This design was run with a modified .lib file in place of the original IHP SG13G2 PDK's. Gate delays, capacitances and power were changed (see the excerpt below), so these are not the results of the original IHP SG13G2. The PDK's .lef, .gds and wire RC files are unchanged.

File: src/rtl/csa_sub_seq.sv
// Sequential carry-select subtractor: diff = a + ~b + 1, one BLOCK_W slice per cycle.
// Each slice evaluates carry-in 0 and carry-in 1 in parallel. The registered carry
// picks one of the two results, and the picked carry-out becomes the next carry.
module csa_sub_seq #(
  parameter int WIDTH   = 6,
  parameter int BLOCK_W = 2
) (
  input  logic             i_clk,
  input  logic             i_rst_n,
  input  logic             i_in_valid,
  output logic             o_in_ready,
  input  logic [WIDTH-1:0] i_sub_term1,
  input  logic [WIDTH-1:0] i_sub_term2,
  output logic             o_out_valid,
  input  logic             i_out_ready,
  output logic [WIDTH-1:0] o_diff,
  output logic             o_borrow
);

  localparam int NBLK = WIDTH / BLOCK_W;
  localparam int IDXW = (NBLK > 1) ? $clog2(NBLK) : 1;
  localparam logic [IDXW-1:0] LAST_IDX = IDXW'(NBLK - 1);

  generate
    if ((BLOCK_W < 1) || (WIDTH % BLOCK_W != 0)) begin : g_bad_cfg
      $error("csa_sub_seq: WIDTH must be a positive multiple of BLOCK_W");
    end
  endgenerate

  typedef enum logic [1:0] {IDLE, RUN, DONE} state_t;

  state_t           r_state;
  logic [WIDTH-1:0] r_a;
  logic [WIDTH-1:0] r_b;
  logic [WIDTH-1:0] r_diff;
  logic [IDXW-1:0]  r_idx;
  logic             r_carry;
  logic             r_borrow;
  logic             r_in_ready;
  logic             r_out_valid;

  logic [31:0]        w_base;
  logic [BLOCK_W-1:0] w_a_blk;
  logic [BLOCK_W-1:0] w_nb_blk;
  logic [BLOCK_W:0]   w_s0;
  logic [BLOCK_W:0]   w_s1;
  logic [BLOCK_W:0]   w_sel;

  // Current slice: both carry hypotheses computed side by side, selected by r_carry
  always_comb begin
    w_base   = 32'(r_idx) * 32'(BLOCK_W);
    w_a_blk  = r_a[w_base +: BLOCK_W];
    w_nb_blk = ~r_b[w_base +: BLOCK_W];
    w_s0     = {1'b0, w_a_blk} + {1'b0, w_nb_blk};
    w_s1     = {1'b0, w_a_blk} + {1'b0, w_nb_blk} + (BLOCK_W+1)'(1);
    w_sel    = r_carry ? w_s1 : w_s0;
  end

  // Control FSM and datapath registers; the handshake outputs are registered with the state
  always_ff @(posedge i_clk) begin
    if (!i_rst_n) begin
      r_state     <= IDLE;
      r_a         <= '0;
      r_b         <= '0;
      r_diff      <= '0;
      r_idx       <= '0;
      r_carry     <= 1'b1;
      r_borrow    <= 1'b0;
      r_in_ready  <= 1'b1;
      r_out_valid <= 1'b0;
    end else begin
      case (r_state)
        IDLE: begin
          if (i_in_valid && r_in_ready) begin
            r_a        <= i_sub_term1;
            r_b        <= i_sub_term2;
            r_carry    <= 1'b1;
            r_idx      <= '0;
            r_in_ready <= 1'b0;
            r_state    <= RUN;
          end
        end
        RUN: begin
          r_diff[w_base +: BLOCK_W] <= w_sel[BLOCK_W-1:0];
          r_carry                   <= w_sel[BLOCK_W];
          if (r_idx == LAST_IDX) begin
            r_borrow    <= ~w_sel[BLOCK_W];
            r_out_valid <= 1'b1;
            r_state     <= DONE;
          end else begin
            r_idx <= r_idx + 1'b1;
          end
        end
        DONE: begin
          if (i_out_ready) begin
            r_out_valid <= 1'b0;
            r_in_ready  <= 1'b1;
            r_state     <= IDLE;
          end
        end
        default: begin
          r_out_valid <= 1'b0;
          r_in_ready  <= 1'b1;
          r_state     <= IDLE;
        end
      endcase
    end
  end

  assign o_in_ready  = r_in_ready;
  assign o_out_valid = r_out_valid;
  assign o_diff      = r_diff;
  assign o_borrow    = r_borrow;

endmodule

File: config.mk
export PLATFORM = ihp-sg13g2
export DESIGN_NAME = csa_sub_seq
export DESIGN_NICKNAME = d
export VERILOG_FILES = /design/src/rtl/csa_sub_seq.sv
export SDC_FILE = /design/constraint.sdc
export NUM_CORES = 1
export LEC_CHECK = 0
export ABC_AREA = 1
export BUFFER_PORTS_ARGS = -buffer_cell sg13g2_buf_4
export CORE_ASPECT_RATIO = 0.7
export CORE_UTILIZATION = 30
export CTS_BUF_LIST = sg13g2_buf_4 sg13g2_buf_8
export DETAILED_ROUTE_END_ITERATION = 10
export LIB_FILES = /design/modified/sg13g2_stdcell_typ_1p20V_25C.lib
export PLACE_DENSITY_LB_ADDON = 0.05
export SYNTH_ARGS = -nofsm -noshare
export SYNTH_HDL_FRONTEND = slang
export SYNTH_SLANG_ARGS = --single-unit
export TNS_END_PERCENT = 10
File: constraint.sdc
create_clock -name i_clk -period 2.6 [get_ports i_clk]
set_clock_uncertainty 0.05 [all_clocks]
set_input_delay 0.52 -clock i_clk [delete_from_list [all_inputs] [get_ports i_clk]]
set_output_delay 0.52 -clock i_clk [all_outputs]
set_load 0.005 [all_outputs]
File: ihp-sg13g2_excerpts/config.mk
# From ihp-sg13g2/config.mk (excerpt)
# The design's config.mk overrides what is set with ?=.
export DONT_USE_CELLS += \
sg13g2_lgcp_1 \
sg13g2_sighold \
sg13g2_slgcp_1 \
sg13g2_dfrbp_2
export IO_PLACER_V ?= Metal2
export IO_PLACER_H ?= Metal3
export CORE_MARGIN ?= 17.5
export PLACE_DENSITY ?= 0.65
export MIN_ROUTING_LAYER    ?= Metal2
export MAX_ROUTING_LAYER    ?= Metal5
File: ihp-sg13g2_excerpts/tech.lef
# From ihp-sg13g2/lef/sg13g2_tech.lef (excerpt)
LAYER Metal1
  TYPE ROUTING ;
  DIRECTION HORIZONTAL ;
  PITCH 0.42 ;
  WIDTH 0.16 ;
END Metal1
LAYER Metal2
  TYPE ROUTING ;
  DIRECTION VERTICAL ;
  PITCH 0.48 ;
  WIDTH 0.20 ;
END Metal2
LAYER Metal3
  TYPE ROUTING ;
  DIRECTION HORIZONTAL ;
  PITCH 0.42 ;
  WIDTH 0.20 ;
END Metal3
LAYER Metal4
  TYPE ROUTING ;
  DIRECTION VERTICAL ;
  PITCH 0.48 ;
  WIDTH 0.20 ;
END Metal4
LAYER Metal5
  TYPE ROUTING ;
  DIRECTION HORIZONTAL ;
  PITCH 0.42 ;
  WIDTH 0.20 ;
END Metal5
# From ihp-sg13g2/lef/sg13g2_stdcell.lef (excerpt)
SITE CoreSite
  CLASS CORE ;
  SIZE 0.48 BY 3.78 ;
END CoreSite
File: ihp-sg13g2_excerpts/setRC.tcl
# From ihp-sg13g2/setRC.tcl (excerpt)
# Resistance in kohm and capacitance in pF, per um of wire. Final timing uses extracted values instead.
set_layer_rc -layer Metal2 -resistance 2.53519E-03 -capacitance 1.69121E-04
set_layer_rc -layer Metal3 -resistance 1.54329E-03 -capacitance 1.82832E-04
set_layer_rc -layer Metal4 -resistance 6.31424E-04 -capacitance 1.66454E-04
set_layer_rc -layer Metal5 -resistance 6.84051E-04 -capacitance 8.57431E-05
set_wire_rc -signal -resistance 2.07259E-03 -capacitance 1.73072E-04
set_wire_rc -clock -resistance 2.48603E-03 -capacitance 1.44812E-04
File: ihp-sg13g2_excerpts/modified/cells.lib
/* modified .lib (not the original values) */
/* An excerpt, not the whole library; the values are the modified ones that the flow read. Cells:
   for some kinds of gate, the type with the most total area after synthesis (run 1). It also covers
   part of the worst setup path after layout (run 1). Delay tables are given for some arcs of that
   path, cut to the rows and columns near its slews and loads. The other tables are samples, cut to
   their first index points. Other cells, attributes and tables are omitted. */
/* /design/modified/sg13g2_stdcell_typ_1p20V_25C.lib (modified) */
library (sg13g2_stdcell_typ_1p20V_25C) {
  delay_model : table_lookup;
  capacitive_load_unit (1,pf);
  leakage_power_unit : "1pW";
  time_unit : "1ns";
  voltage_unit : "1V";
  nom_voltage : 1.2;
  power_lut_template (POWER_7x7ds1) {
    variable_1 : input_transition_time;
    variable_2 : total_output_net_capacitance;
  }
  lu_table_template (TIMING_DELAY_7x7ds1) {
    variable_1 : input_net_transition;
    variable_2 : total_output_net_capacitance;
  }
  power_lut_template (passive_POWER_7x1ds1) {
    variable_1 : input_transition_time;
  }
  cell (sg13g2_a21oi_1) {
    area : 9.072;
    cell_leakage_power : 56.0937;
    pin (Y) {
      direction : "output";
      function : "!((A1*A2)+B1)";
      max_capacitance : 0.3;
    }
    pin (A1) {
      direction : "input";
      capacitance : 0.00229058;
    }
    pin (A2) {
      direction : "input";
      capacitance : 0.00231761;
    }
    pin (B1) {
      direction : "input";
      capacitance : 0.0021875;
    }
  }
  cell (sg13g2_a21oi_2) {
    area : 14.5152;
    pin (Y) {
      direction : "output";
      function : "!((A1*A2)+B1)";
      max_capacitance : 0.6;
      timing () {
        related_pin : "A2";
        timing_sense : negative_unate;
        timing_type : combinational;
        cell_fall (TIMING_DELAY_7x7ds1) {
          index_1 ("0.0966, 0.174, 0.3294");
          index_2 ("0.001, 0.0468");
          values ( \
            "0.0906847, 0.231412", \
            "0.11436, 0.274006", \
            "0.146903, 0.344348" \
          );
        }
      }
    }
    pin (A1) {
      direction : "input";
      capacitance : 0.00441791;
    }
    pin (A2) {
      direction : "input";
      capacitance : 0.00462101;
    }
    pin (B1) {
      direction : "input";
      capacitance : 0.00428648;
    }
  }
  cell (sg13g2_buf_4) {
    area : 14.5152;
    pin (X) {
      direction : "output";
      function : "A";
      max_capacitance : 1.2;
      timing () {
        related_pin : "A";
        timing_sense : positive_unate;
        timing_type : combinational;
        cell_rise (TIMING_DELAY_7x7ds1) {
          index_1 ("0.0186, 0.0966");
          index_2 ("0.001, 0.0936, 0.156");
          values ( \
            "0.118341, 0.244608, 0.318125", \
            "0.187979, 0.316221, 0.389355" \
          );
        }
      }
    }
    pin (A) {
      direction : "input";
      capacitance : 0.00288768;
    }
  }
  cell (sg13g2_buf_8) {
    area : 23.5872;
    cell_leakage_power : 318.637;
    pin (X) {
      direction : "output";
      function : "A";
      max_capacitance : 2.4;
    }
    pin (A) {
      direction : "input";
      capacitance : 0.00668131;
    }
  }
  cell (sg13g2_dfrbpq_1) {
    area : 48.9888;
    cell_leakage_power : 280.784;
    pin (Q) {
      direction : "output";
      function : "IQ";
      max_capacitance : 0.3;
      timing () {
        related_pin : "CLK";
        timing_sense : non_unate;
        timing_type : rising_edge;
        cell_rise (TIMING_DELAY_7x7ds1) {
          index_1 ("0.0186, 0.0966");
          index_2 ("0.001, 0.0234, 0.039");
          values ( \
            "0.164128, 0.232634, 0.278116", \
            "0.203577, 0.272687, 0.318291" \
          );
        }
      }
    }
    pin (CLK) {
      direction : "input";
      capacitance : 0.00207726;
      internal_power () {
        rise_power (passive_POWER_7x1ds1) {
          index_1 ("0.0186, 0.0966");
          values ( \
            "0.00950025, 0.00916803" \
          );
        }
      }
    }
    pin (D) {
      direction : "input";
      capacitance : 0.00106471;
    }
    pin (RESET_B) {
      direction : "input";
      capacitance : 0.00381499;
    }
    ff (IQ,IQN) {
      clear : "RESET_B'";
      clocked_on : "CLK";
      next_state : "D";
    }
  }
  cell (sg13g2_inv_1) {
    area : 5.4432;
    cell_leakage_power : 30.2415;
    pin (Y) {
      direction : "output";
      function : "!(A)";
      max_capacitance : 0.3;
      timing () {
        related_pin : "A";
        timing_sense : negative_unate;
        timing_type : combinational;
        cell_rise (TIMING_DELAY_7x7ds1) {
          index_1 ("0.0186, 0.0966");
          index_2 ("0.001, 0.0234, 0.039");
          values ( \
            "0.0322866, 0.133288, 0.201175", \
            "0.0625384, 0.199985, 0.270577" \
          );
        }
      }
      internal_power () {
        related_pin : "A";
        rise_power (POWER_7x7ds1) {
          index_1 ("0.0186, 0.0966");
          index_2 ("0.001, 0.0234, 0.039");
          values ( \
            "0.00179168, 0.00230399, 0.00229694", \
            "0.00179115, 0.0020188, 0.00210926" \
          );
        }
      }
    }
    pin (A) {
      direction : "input";
      capacitance : 0.0028101;
    }
  }
  cell (sg13g2_nand2_2) {
    area : 10.8864;
    pin (Y) {
      direction : "output";
      function : "!(A*B)";
      max_capacitance : 0.6;
      timing () {
        related_pin : "B";
        timing_sense : negative_unate;
        timing_type : combinational;
        cell_fall (TIMING_DELAY_7x7ds1) {
          index_1 ("0.0186, 0.0966, 0.174");
          index_2 ("0.001, 0.0468");
          values ( \
            "0.0389062, 0.154495", \
            "0.0665324, 0.197377", \
            "0.0820425, 0.233975" \
          );
        }
      }
    }
    pin (A) {
      direction : "input";
      capacitance : 0.0041378;
    }
    pin (B) {
      direction : "input";
      capacitance : 0.00422772;
    }
  }
  cell (sg13g2_nand3_1) {
    area : 9.072;
    cell_leakage_power : 67.1323;
    pin (Y) {
      direction : "output";
      function : "!(A*B*C)";
      max_capacitance : 0.3;
      internal_power () {
        related_pin : "C";
        rise_power (POWER_7x7ds1) {
          index_1 ("0.0186, 0.0966");
          index_2 ("0.001, 0.0234");
          values ( \
            "0.00335285, 0.00336984", \
            "0.00305018, 0.00321774" \
          );
        }
      }
    }
    pin (A) {
      direction : "input";
      capacitance : 0.00213103;
    }
    pin (B) {
      direction : "input";
      capacitance : 0.00222702;
    }
    pin (C) {
      direction : "input";
      capacitance : 0.00220459;
    }
  }
  cell (sg13g2_nor2_1) {
    area : 7.2576;
    cell_leakage_power : 60.5342;
    pin (Y) {
      direction : "output";
      function : "!(A+B)";
      max_capacitance : 0.3;
    }
    pin (A) {
      direction : "input";
      capacitance : 0.00231092;
    }
    pin (B) {
      direction : "input";
      capacitance : 0.00221849;
    }
  }
  cell (sg13g2_nor3_2) {
    area : 16.3296;
    pin (Y) {
      direction : "output";
      function : "!(A+B+C)";
      max_capacitance : 0.6;
      timing () {
        related_pin : "C";
        timing_sense : negative_unate;
        timing_type : combinational;
        cell_rise (TIMING_DELAY_7x7ds1) {
          index_1 ("0.0186, 0.0966");
          index_2 ("0.001, 0.0468");
          values ( \
            "0.0800954, 0.4386", \
            "0.120282, 0.489311" \
          );
        }
      }
    }
    pin (A) {
      direction : "input";
      capacitance : 0.00437736;
    }
    pin (B) {
      direction : "input";
      capacitance : 0.00437137;
    }
    pin (C) {
      direction : "input";
      capacitance : 0.00423461;
    }
  }
  cell (sg13g2_o21ai_1) {
    area : 9.072;
    cell_leakage_power : 81.0496;
    pin (Y) {
      direction : "output";
      function : "!((A1+A2)*B1)";
      max_capacitance : 0.3;
      timing () {
        related_pin : "A1";
        timing_sense : negative_unate;
        timing_type : combinational;
        cell_rise (TIMING_DELAY_7x7ds1) {
          index_1 ("0.0186, 0.0966, 0.174");
          index_2 ("0.001, 0.0234");
          values ( \
            "0.119646, 0.400292", \
            "0.170673, 0.458297", \
            "0.203852, 0.507939" \
          );
        }
      }
    }
    pin (A1) {
      direction : "input";
      capacitance : 0.00256238;
    }
    pin (A2) {
      direction : "input";
      capacitance : 0.00253886;
    }
    pin (B1) {
      direction : "input";
      capacitance : 0.00243932;
    }
  }
  cell (sg13g2_tiehi) {
    area : 7.2576;
    cell_leakage_power : 47.0335;
    pin (L_HI) {
      direction : "output";
      function : "1";
    }
  }
  cell (sg13g2_xnor2_1) {
    area : 14.5152;
    cell_leakage_power : 91.5405;
    pin (Y) {
      direction : "output";
      function : "!(A^B)";
      max_capacitance : 0.3;
      timing () {
        related_pin : "A";
        timing_sense : non_unate;
        timing_type : combinational;
        cell_rise (TIMING_DELAY_7x7ds1) {
          index_1 ("0.0186, 0.0966");
          index_2 ("0.001, 0.0234");
          values ( \
            "0.0712589, 0.244204", \
            "0.107339, 0.286344" \
          );
        }
      }
    }
    pin (A) {
      direction : "input";
      capacitance : 0.00573423;
    }
    pin (B) {
      direction : "input";
      capacitance : 0.00519008;
    }
  }
}
# results with the modified .lib
# Use of the excerpt's cells after synthesis (run 1)
# synth_cell_usage
lib_cell	n	total_area_um2
dfrbpq_1	26	1273.7
nand3_1	20	181.4
inv_1	32	174.2
o21ai_1	17	154.2
a21oi_1	15	136.1
a21oi_2	9	130.6
buf_8	4	94.3
nand2_2	4	43.5
xnor2_1	3	43.5
nor2_1	3	21.8
nor3_2	1	16.3
tiehi	1	7.3
other types (6)	27	214.1
total	162	2491.2

# Slew, load and delay along the final worst setup path (run 1)
# With extracted wires. A load is pins plus wire; the timer also models wire resistance, so a delay can differ from the table's value at that load.
# layout_path_start
kind	input to register
input_arrival_ns	0.5200
# layout_path_arcs
lib_cell	arc	edge_in_out	input_wire_delay_ns	input_transition_ns	fanout	load_pF	cell_delay_ns
buf_4	A to X	rise to rise	0.0000	0.0001	1	0.0062	0.1088
nand2_2	B to Y	rise to fall	0.0001	0.0386	2	0.0084	0.0651
nor3_2	C to Y	fall to rise	0.0001	0.0500	8	0.0362	0.3749
buf_1	A to X	rise to rise	0.0010	0.4396	8	0.0275	0.3845
buf_1	A to X	rise to rise	0.0004	0.2014	3	0.0186	0.2705
a21oi_2	A2 to Y	rise to fall	0.0001	0.1433	1	0.0039	0.1147
# layout_capture
arrival_time_ns	1.8404
required_ns	2.7546
setup_slack_ns	0.9141

# results with the modified .lib
==> results.sh, run 1 <==
export IMPL_clk_pin_slew_ps=70
export IMPL_slew_viol_final=0
export IMPL_cts_root_buf="buf_4"
export IMPL_final_common_cell="inv_1"
export IMPL_drtIter0Drc=56
export IMPL_yosysSeqAreaShare_pct=51.1
export IMPL_synth_seq_cells=26
export IMPL_fp_coreArea_um2=7790
export IMPL_antenna_found_initial=0
export IMPL_postRouteAntennaNets=0
export IMPL_netlist_area_um2=2490
export IMPL_grt_pass1_wl_um=6940
export IMPL_port_buffers=24
export IMPL_fmax_mhz=593
export IMPL_drc=0
export IMPL_worst_pin_slew_ps=440
export IMPL_cts_made_buffers=5
export IMPL_cap_violations=0
export IMPL_rsz0062_at_grt="false"
export IMPL_num_vias=1118
export IMPL_crit_fanout=8
export IMPL_dr_pass1_iters=4
export IMPL_hold_viol_final=0
export IMPL_routabilityCongestion=0.471
export IMPL_grt_usage_pct=3.93
export IMPL_drv_fanout=0
export IMPL_yosys_area_top_type="dfrbpq_1"
export IMPL_p_leak_nw=237
export IMPL_fillers=515
export IMPL_cellPowerDensity_nw_per_um2=252
export IMPL_wl_metal2_um=2230
export IMPL_tap_cells=0
export IMPL_wl_metal4_um=3
export IMPL_r2r_end="r_a[3]"
export IMPL_cts_setup_buffers=0
export IMPL_startpoint="i_in_valid"
export IMPL_metal3_length_um=2070
export IMPL_ys_warn_count=1
export IMPL_critical_path_endpoint="r_a[3]"
export IMPL_synth_distinct_cells=18
export IMPL_end_kind="register"
export IMPL_grt_pass1_vias=1181
export IMPL_die_x_um=144
export IMPL_slew_headroom_pct=82.5
export IMPL_cts_hold_buf=0
export IMPL_vdd_drop_max_v=0.00367
export IMPL_design_portCount=25
export IMPL_critPathArrivalTime_ps=1840
export IMPL_setup_viol=0
export IMPL_synth_top_area_share_pct=51.1
export IMPL_die_y_um=111
export IMPL_grt_max_degree=9
export IMPL_start_util_pct=32.0
export IMPL_syn_instance_count=162
export IMPL_ff2ff_path_depth=5
export IMPL_cp_start_kind="input pin"
export IMPL_synth_area_top_cells="dfrbpq_1 51%, nand3_1 7.3%, inv_1 7.0%"
export IMPL_place_hpwl_um=3540
export IMPL_gr_total_overflow=0
export IMPL_cts_tree="built"
export IMPL_wl_per_cell_um=19.5
export IMPL_drive_gt1_share_pct=20.8
export IMPL_place_worst_setup_slack_ps=558
export IMPL_reg2reg_from="o_in_ready"
export IMPL_die_area_um2=16000
export IMPL_clock_sinks=26
export IMPL_rrSetupSlack_ps=990
export IMPL_holdCritPathClass="register to register"
export IMPL_clkLatencyLatePin_ps=340
export IMPL_final_cell_mix="34 x inv_1, 29 x buf_4, 26 x dfrbpq_1, 26 x tiehi"
export IMPL_nets=237
export IMPL_via_per_inst=5.06
export IMPL_wl_um=4310
export IMPL_syn2layout_area_growth_pct=22.9
export IMPL_outcome="complete, no violations"
export IMPL_fin_crit_sh_pct=64.8
export IMPL_cts_resized=0
export IMPL_worst_ep_required_time_ps=2750
export IMPL_rows=19
export IMPL_p_total_mw=0.772
export IMPL_antenna_cells=0
export IMPL_fin_ws_ps=914
export IMPL_syn_avg_cell_area_um2=15.4
export IMPL_cts_buffer_depth=2
export IMPL_crit_type="input pin to register"
export IMPL_period_minus_slack_ps=1690
export IMPL_h_tree_depth=2
export IMPL_final_setup_tns_ps=0
==> worst min path at each step <==
stage / start / end / slack, ps / cells past startpoint
after global placement: o_out_valid / o_out_valid / 270 / 2
after global routing: o_out_valid / o_out_valid / 330 / 2
after CTS: o_out_valid / o_out_valid / 300 / 2
final: o_out_valid / o_out_valid / 290 / 2
after floorplan: o_out_valid / o_out_valid / 260 / 2
after detailed placement: o_out_valid / o_out_valid / 280 / 2
==> report_power, final <==
part	switching [mW]	internal, mW
registers	0.0116	0.491
logic	0.0548	0.0581
clock network	0.0764	0.0789
==> synthesized netlist by cell type <==
cell type	n
inv_1	32
nand2_1	20
nor3_2	1
nand2_2	4
dfrbpq_1	26
xnor2_1	3
buf_8	4
a21oi_2	9
nor2_1	3
tiehi	1
o21ai_1	17
nand3b_1	1
inv_4	1
inv_2	1
nand3_1	20
nor2_2	1
a21oi_1	15
nand2b_1	3
==> metrics by stage <==
step	hold slack, ps	utilization, %	instances	area [µm²]
floorplan	264	-	187	2670
global route	331	39.3	221	3060
detailed placement	279	38.2	214	2980
finish	294	39.3	221	3060
CTS	303	39.3	221	3060
global placement	274	38.2	214	2980
==> routing by layer <==
layer | part of all wire, % | track usage, % | up-vias
Metal5 | 0 | 0 | -
Metal4 | 0.070 | 0 | 0
Metal3 | 48 | 6.80 | 2
Metal2 | 52 | 9.12 | 484
Metal1 | - | - | 632
==> cells by family after synthesis <==
kind of cell / synth area share [%]
AO/OA/AOI/OAI: 16.9
AND/OR/NAND/NOR: 18.4
XOR/XNOR: 1.75
buffers and inverters: 11.5
flip-flops: 51.1
other: 0.291
==> critical path: stages <==
cell and delay [ps]:
buf_4 110, nand2_2 70, nor3_2 370, buf_1 380, buf_1 270, a21oi_2 110
==> registers in the layout, summed over array words and instances, names as in the netlist <==
name / cells
o_borrow: 1
o_diff: 6
o_in_ready: 1
o_out_valid: 1
r_a: 6
r_b: 6
r_carry: 1
r_idx: 2
r_state: 2
==> cell type report <==
type                       instances  area [µm²]  area share (%)
clock inverter                     2        10.9           0.356
timing repair buffer              31         399            13.0
clock buffer                       5        72.6            2.37
sequential                        26        1270            41.6
multi-input combinational         97         924            30.2
tie                               26         189            6.16
inverter                          34         192            6.28
No activity file was read; power rests on OpenSTA's default activity.
==> run 2: changes to the inputs <==
==> constraint.sdc (replaced) <==
create_clock -name i_clk -period 1.7 [get_ports i_clk]
set_clock_uncertainty 0.05 [all_clocks]
set_input_delay 0.34 -clock i_clk [delete_from_list [all_inputs] [get_ports i_clk]]
set_output_delay 0.34 -clock i_clk [all_outputs]
set_load 0.005 [all_outputs]
# results with the modified .lib
==> run 2 against run 1 <==
Worst hold slack worse by 110 ps. Core utilization about the same. Wire length down 0.23%. Die area unchanged. Setup slack worse by 700 ps. Total power up 54%. Critical path depth down 1. Via count down 0.18%. Clock-buffer cell count unchanged. Critical endpoint is now r_b[5]. Largest cell class unchanged.
==> results.sh, run 2 (synthesis results as in run 1) <==
export IMPL_grt_max_degree=9
export IMPL_die_x_um=144
export IMPL_drtIter0Drc=75
export IMPL_place_worst_setup_slack_ps=-15.9
export IMPL_wl_metal2_um=2200
export IMPL_via_per_inst=5.05
export IMPL_fin_crit_sh_pct=87.1
export IMPL_internal_power_mw=0.963
export IMPL_crit_slowest_cell="buf_2"
export IMPL_cts_tree="built"
export IMPL_startpoint="o_in_ready"
export IMPL_dr_pass1_iters=4
export IMPL_cpLargestDelayFamily="buffers and inverters"
export IMPL_cts_root_buf="buf_4"
export IMPL_rsz0062_at_grt="false"
export IMPL_swShare_pct=18.8
export IMPL_fp_coreArea_um2=7790
export IMPL_cts_setup_buffers=0
export IMPL_dp_cells=214
export IMPL_comb_power_share_pct=14.9
export IMPL_metal3_length_um=2070
export IMPL_worst_ep_required_time_ps=1860
export IMPL_drv_fanout=0
export IMPL_slew_headroom_pct=85.1
export IMPL_die_area_um2=16000
export IMPL_clockPowerShare_pct=20.2
export IMPL_port_buffers=24
export IMPL_tap_cells=0
export IMPL_start_util_pct=32.0
export IMPL_wl_metal4_um=30
export IMPL_wl_per_cell_um=19.4
export IMPL_clk_pin_slew_ps=80
export IMPL_worst_pin_slew_ps=374
export IMPL_routabilityCongestion=0.471
export IMPL_stdcell_count=221
export IMPL_cts_hold_buf=0
export IMPL_cts_buffer_depth=2
export IMPL_clock_sinks=26
export IMPL_setup_viol=0
export IMPL_critical_path_max_stage_delay_ps=340
export IMPL_reg2reg_from="o_in_ready"
export IMPL_cap_violations=0
export IMPL_grt_pass1_vias=1196
export IMPL_final_common_cell="inv_1"
export IMPL_seq_power_share_pct=64.9
export IMPL_crit_type="register to register"
export IMPL_drive_gt1_share_pct=21.7
export IMPL_vdd_drop_max_v=0.00561
export IMPL_crit_fanout=8
export IMPL_syn2layout_area_growth_pct=23.0
export IMPL_hold_start="i_sub_term2[1]"
export IMPL_place_hpwl_um=3470
export IMPL_postRouteAntennaNets=0
export IMPL_outcome="complete, no violations"
export IMPL_die_y_um=111
export IMPL_slew_viol_final=0
export IMPL_hold_viol_final=0
export IMPL_critPathArrivalTime_ps=1640
export IMPL_wl_um=4300
export IMPL_antenna_cells=0
export IMPL_hold_ws_ps=183
export IMPL_antenna_found_initial=0
export IMPL_holdCritPathClass="input pin to register"
export IMPL_drc=0
export IMPL_design_portCount=25
export IMPL_p_total_mw=1.19
export IMPL_fmax_mhz=675
export IMPL_period_minus_slack_ps=1480
export IMPL_end_kind="register"
export IMPL_crit_chain="nand2_2, nor3_2, buf_2, buf_1, a21oi_2"
export IMPL_final_setup_tns_ps=0
export IMPL_p_leak_nw=239
export IMPL_final_cell_mix="34 x inv_1, 29 x buf_4, 26 x dfrbpq_1, 26 x tiehi"
export IMPL_cts_resized=0
export IMPL_num_vias=1116
export IMPL_nets=237
export IMPL_switching_power_mw=0.223
export IMPL_cp_start_kind="register"
export IMPL_cellPowerDensity_nw_per_um2=387
export IMPL_fin_ws_ps=219
export IMPL_gr_total_overflow=0
export IMPL_h_tree_depth=2
export IMPL_rows=19
export IMPL_grt_usage_pct=3.99
export IMPL_grt_pass1_wl_um=7050
export IMPL_clkLatencyLatePin_ps=340
export IMPL_worst_path_buf_inv=2
export IMPL_cts_made_buffers=5
-- run 2: metrics by stage --
step | instance area, µm² | util [%]
floorplan | 2670 | -
global placement | 2980 | 38.3
detailed placement | 2980 | 38.3
CTS | 3060 | 39.3
global route | 3060 | 39.3
finish | 3060 | 39.3
-- run 2: worst reg2reg max path, delay by kind of cell, from the launching register on --
kind | cells | stage delay, ps
buffers and inverters | 2 | 570
AND/OR/NAND/NOR | 2 | 400
flip-flops | 1 | 230
AO/OA/AOI/OAI | 1 | 110
-- run 2: power by group through the flow --
stage	Combinational [mW]	Clock [mW]	Sequential, mW
6_report	0.177	0.239	0.770
5_1_grt	0.202	0.270	0.772
4_1_cts	0.177	0.249	0.769
3_5_place_dp	0.175	0	0.785
3_3_place_gp	0.171	0	0.785
2_1_floorplan	0.123	0	0.780
-- run 2: layout make-up --
cell class	instances	area [µm²]
clock buffers	5	72.6
clock inverters	2	10.9
fillers	509	4730
inverters	34	192
multi-input cells	97	924
flip-flops and latches	26	1270
tie cells	26	189
repair buffers	31	403
-- run 2: path summary, 6_finish.rpt --
check	end	slack [ps]	cells after the start
max	r_b[5]	220	5
min	r_b[1]	180	3
max reg2reg	r_b[5]	220	5
min reg2reg	o_out_valid	300	2
-- run 2: per-layer routing --
layer	global-route usage (%)	part of all wire, %
Metal4	0	0.70
Metal2	9.53	51
Metal3	6.71	48
Metal5	0	0
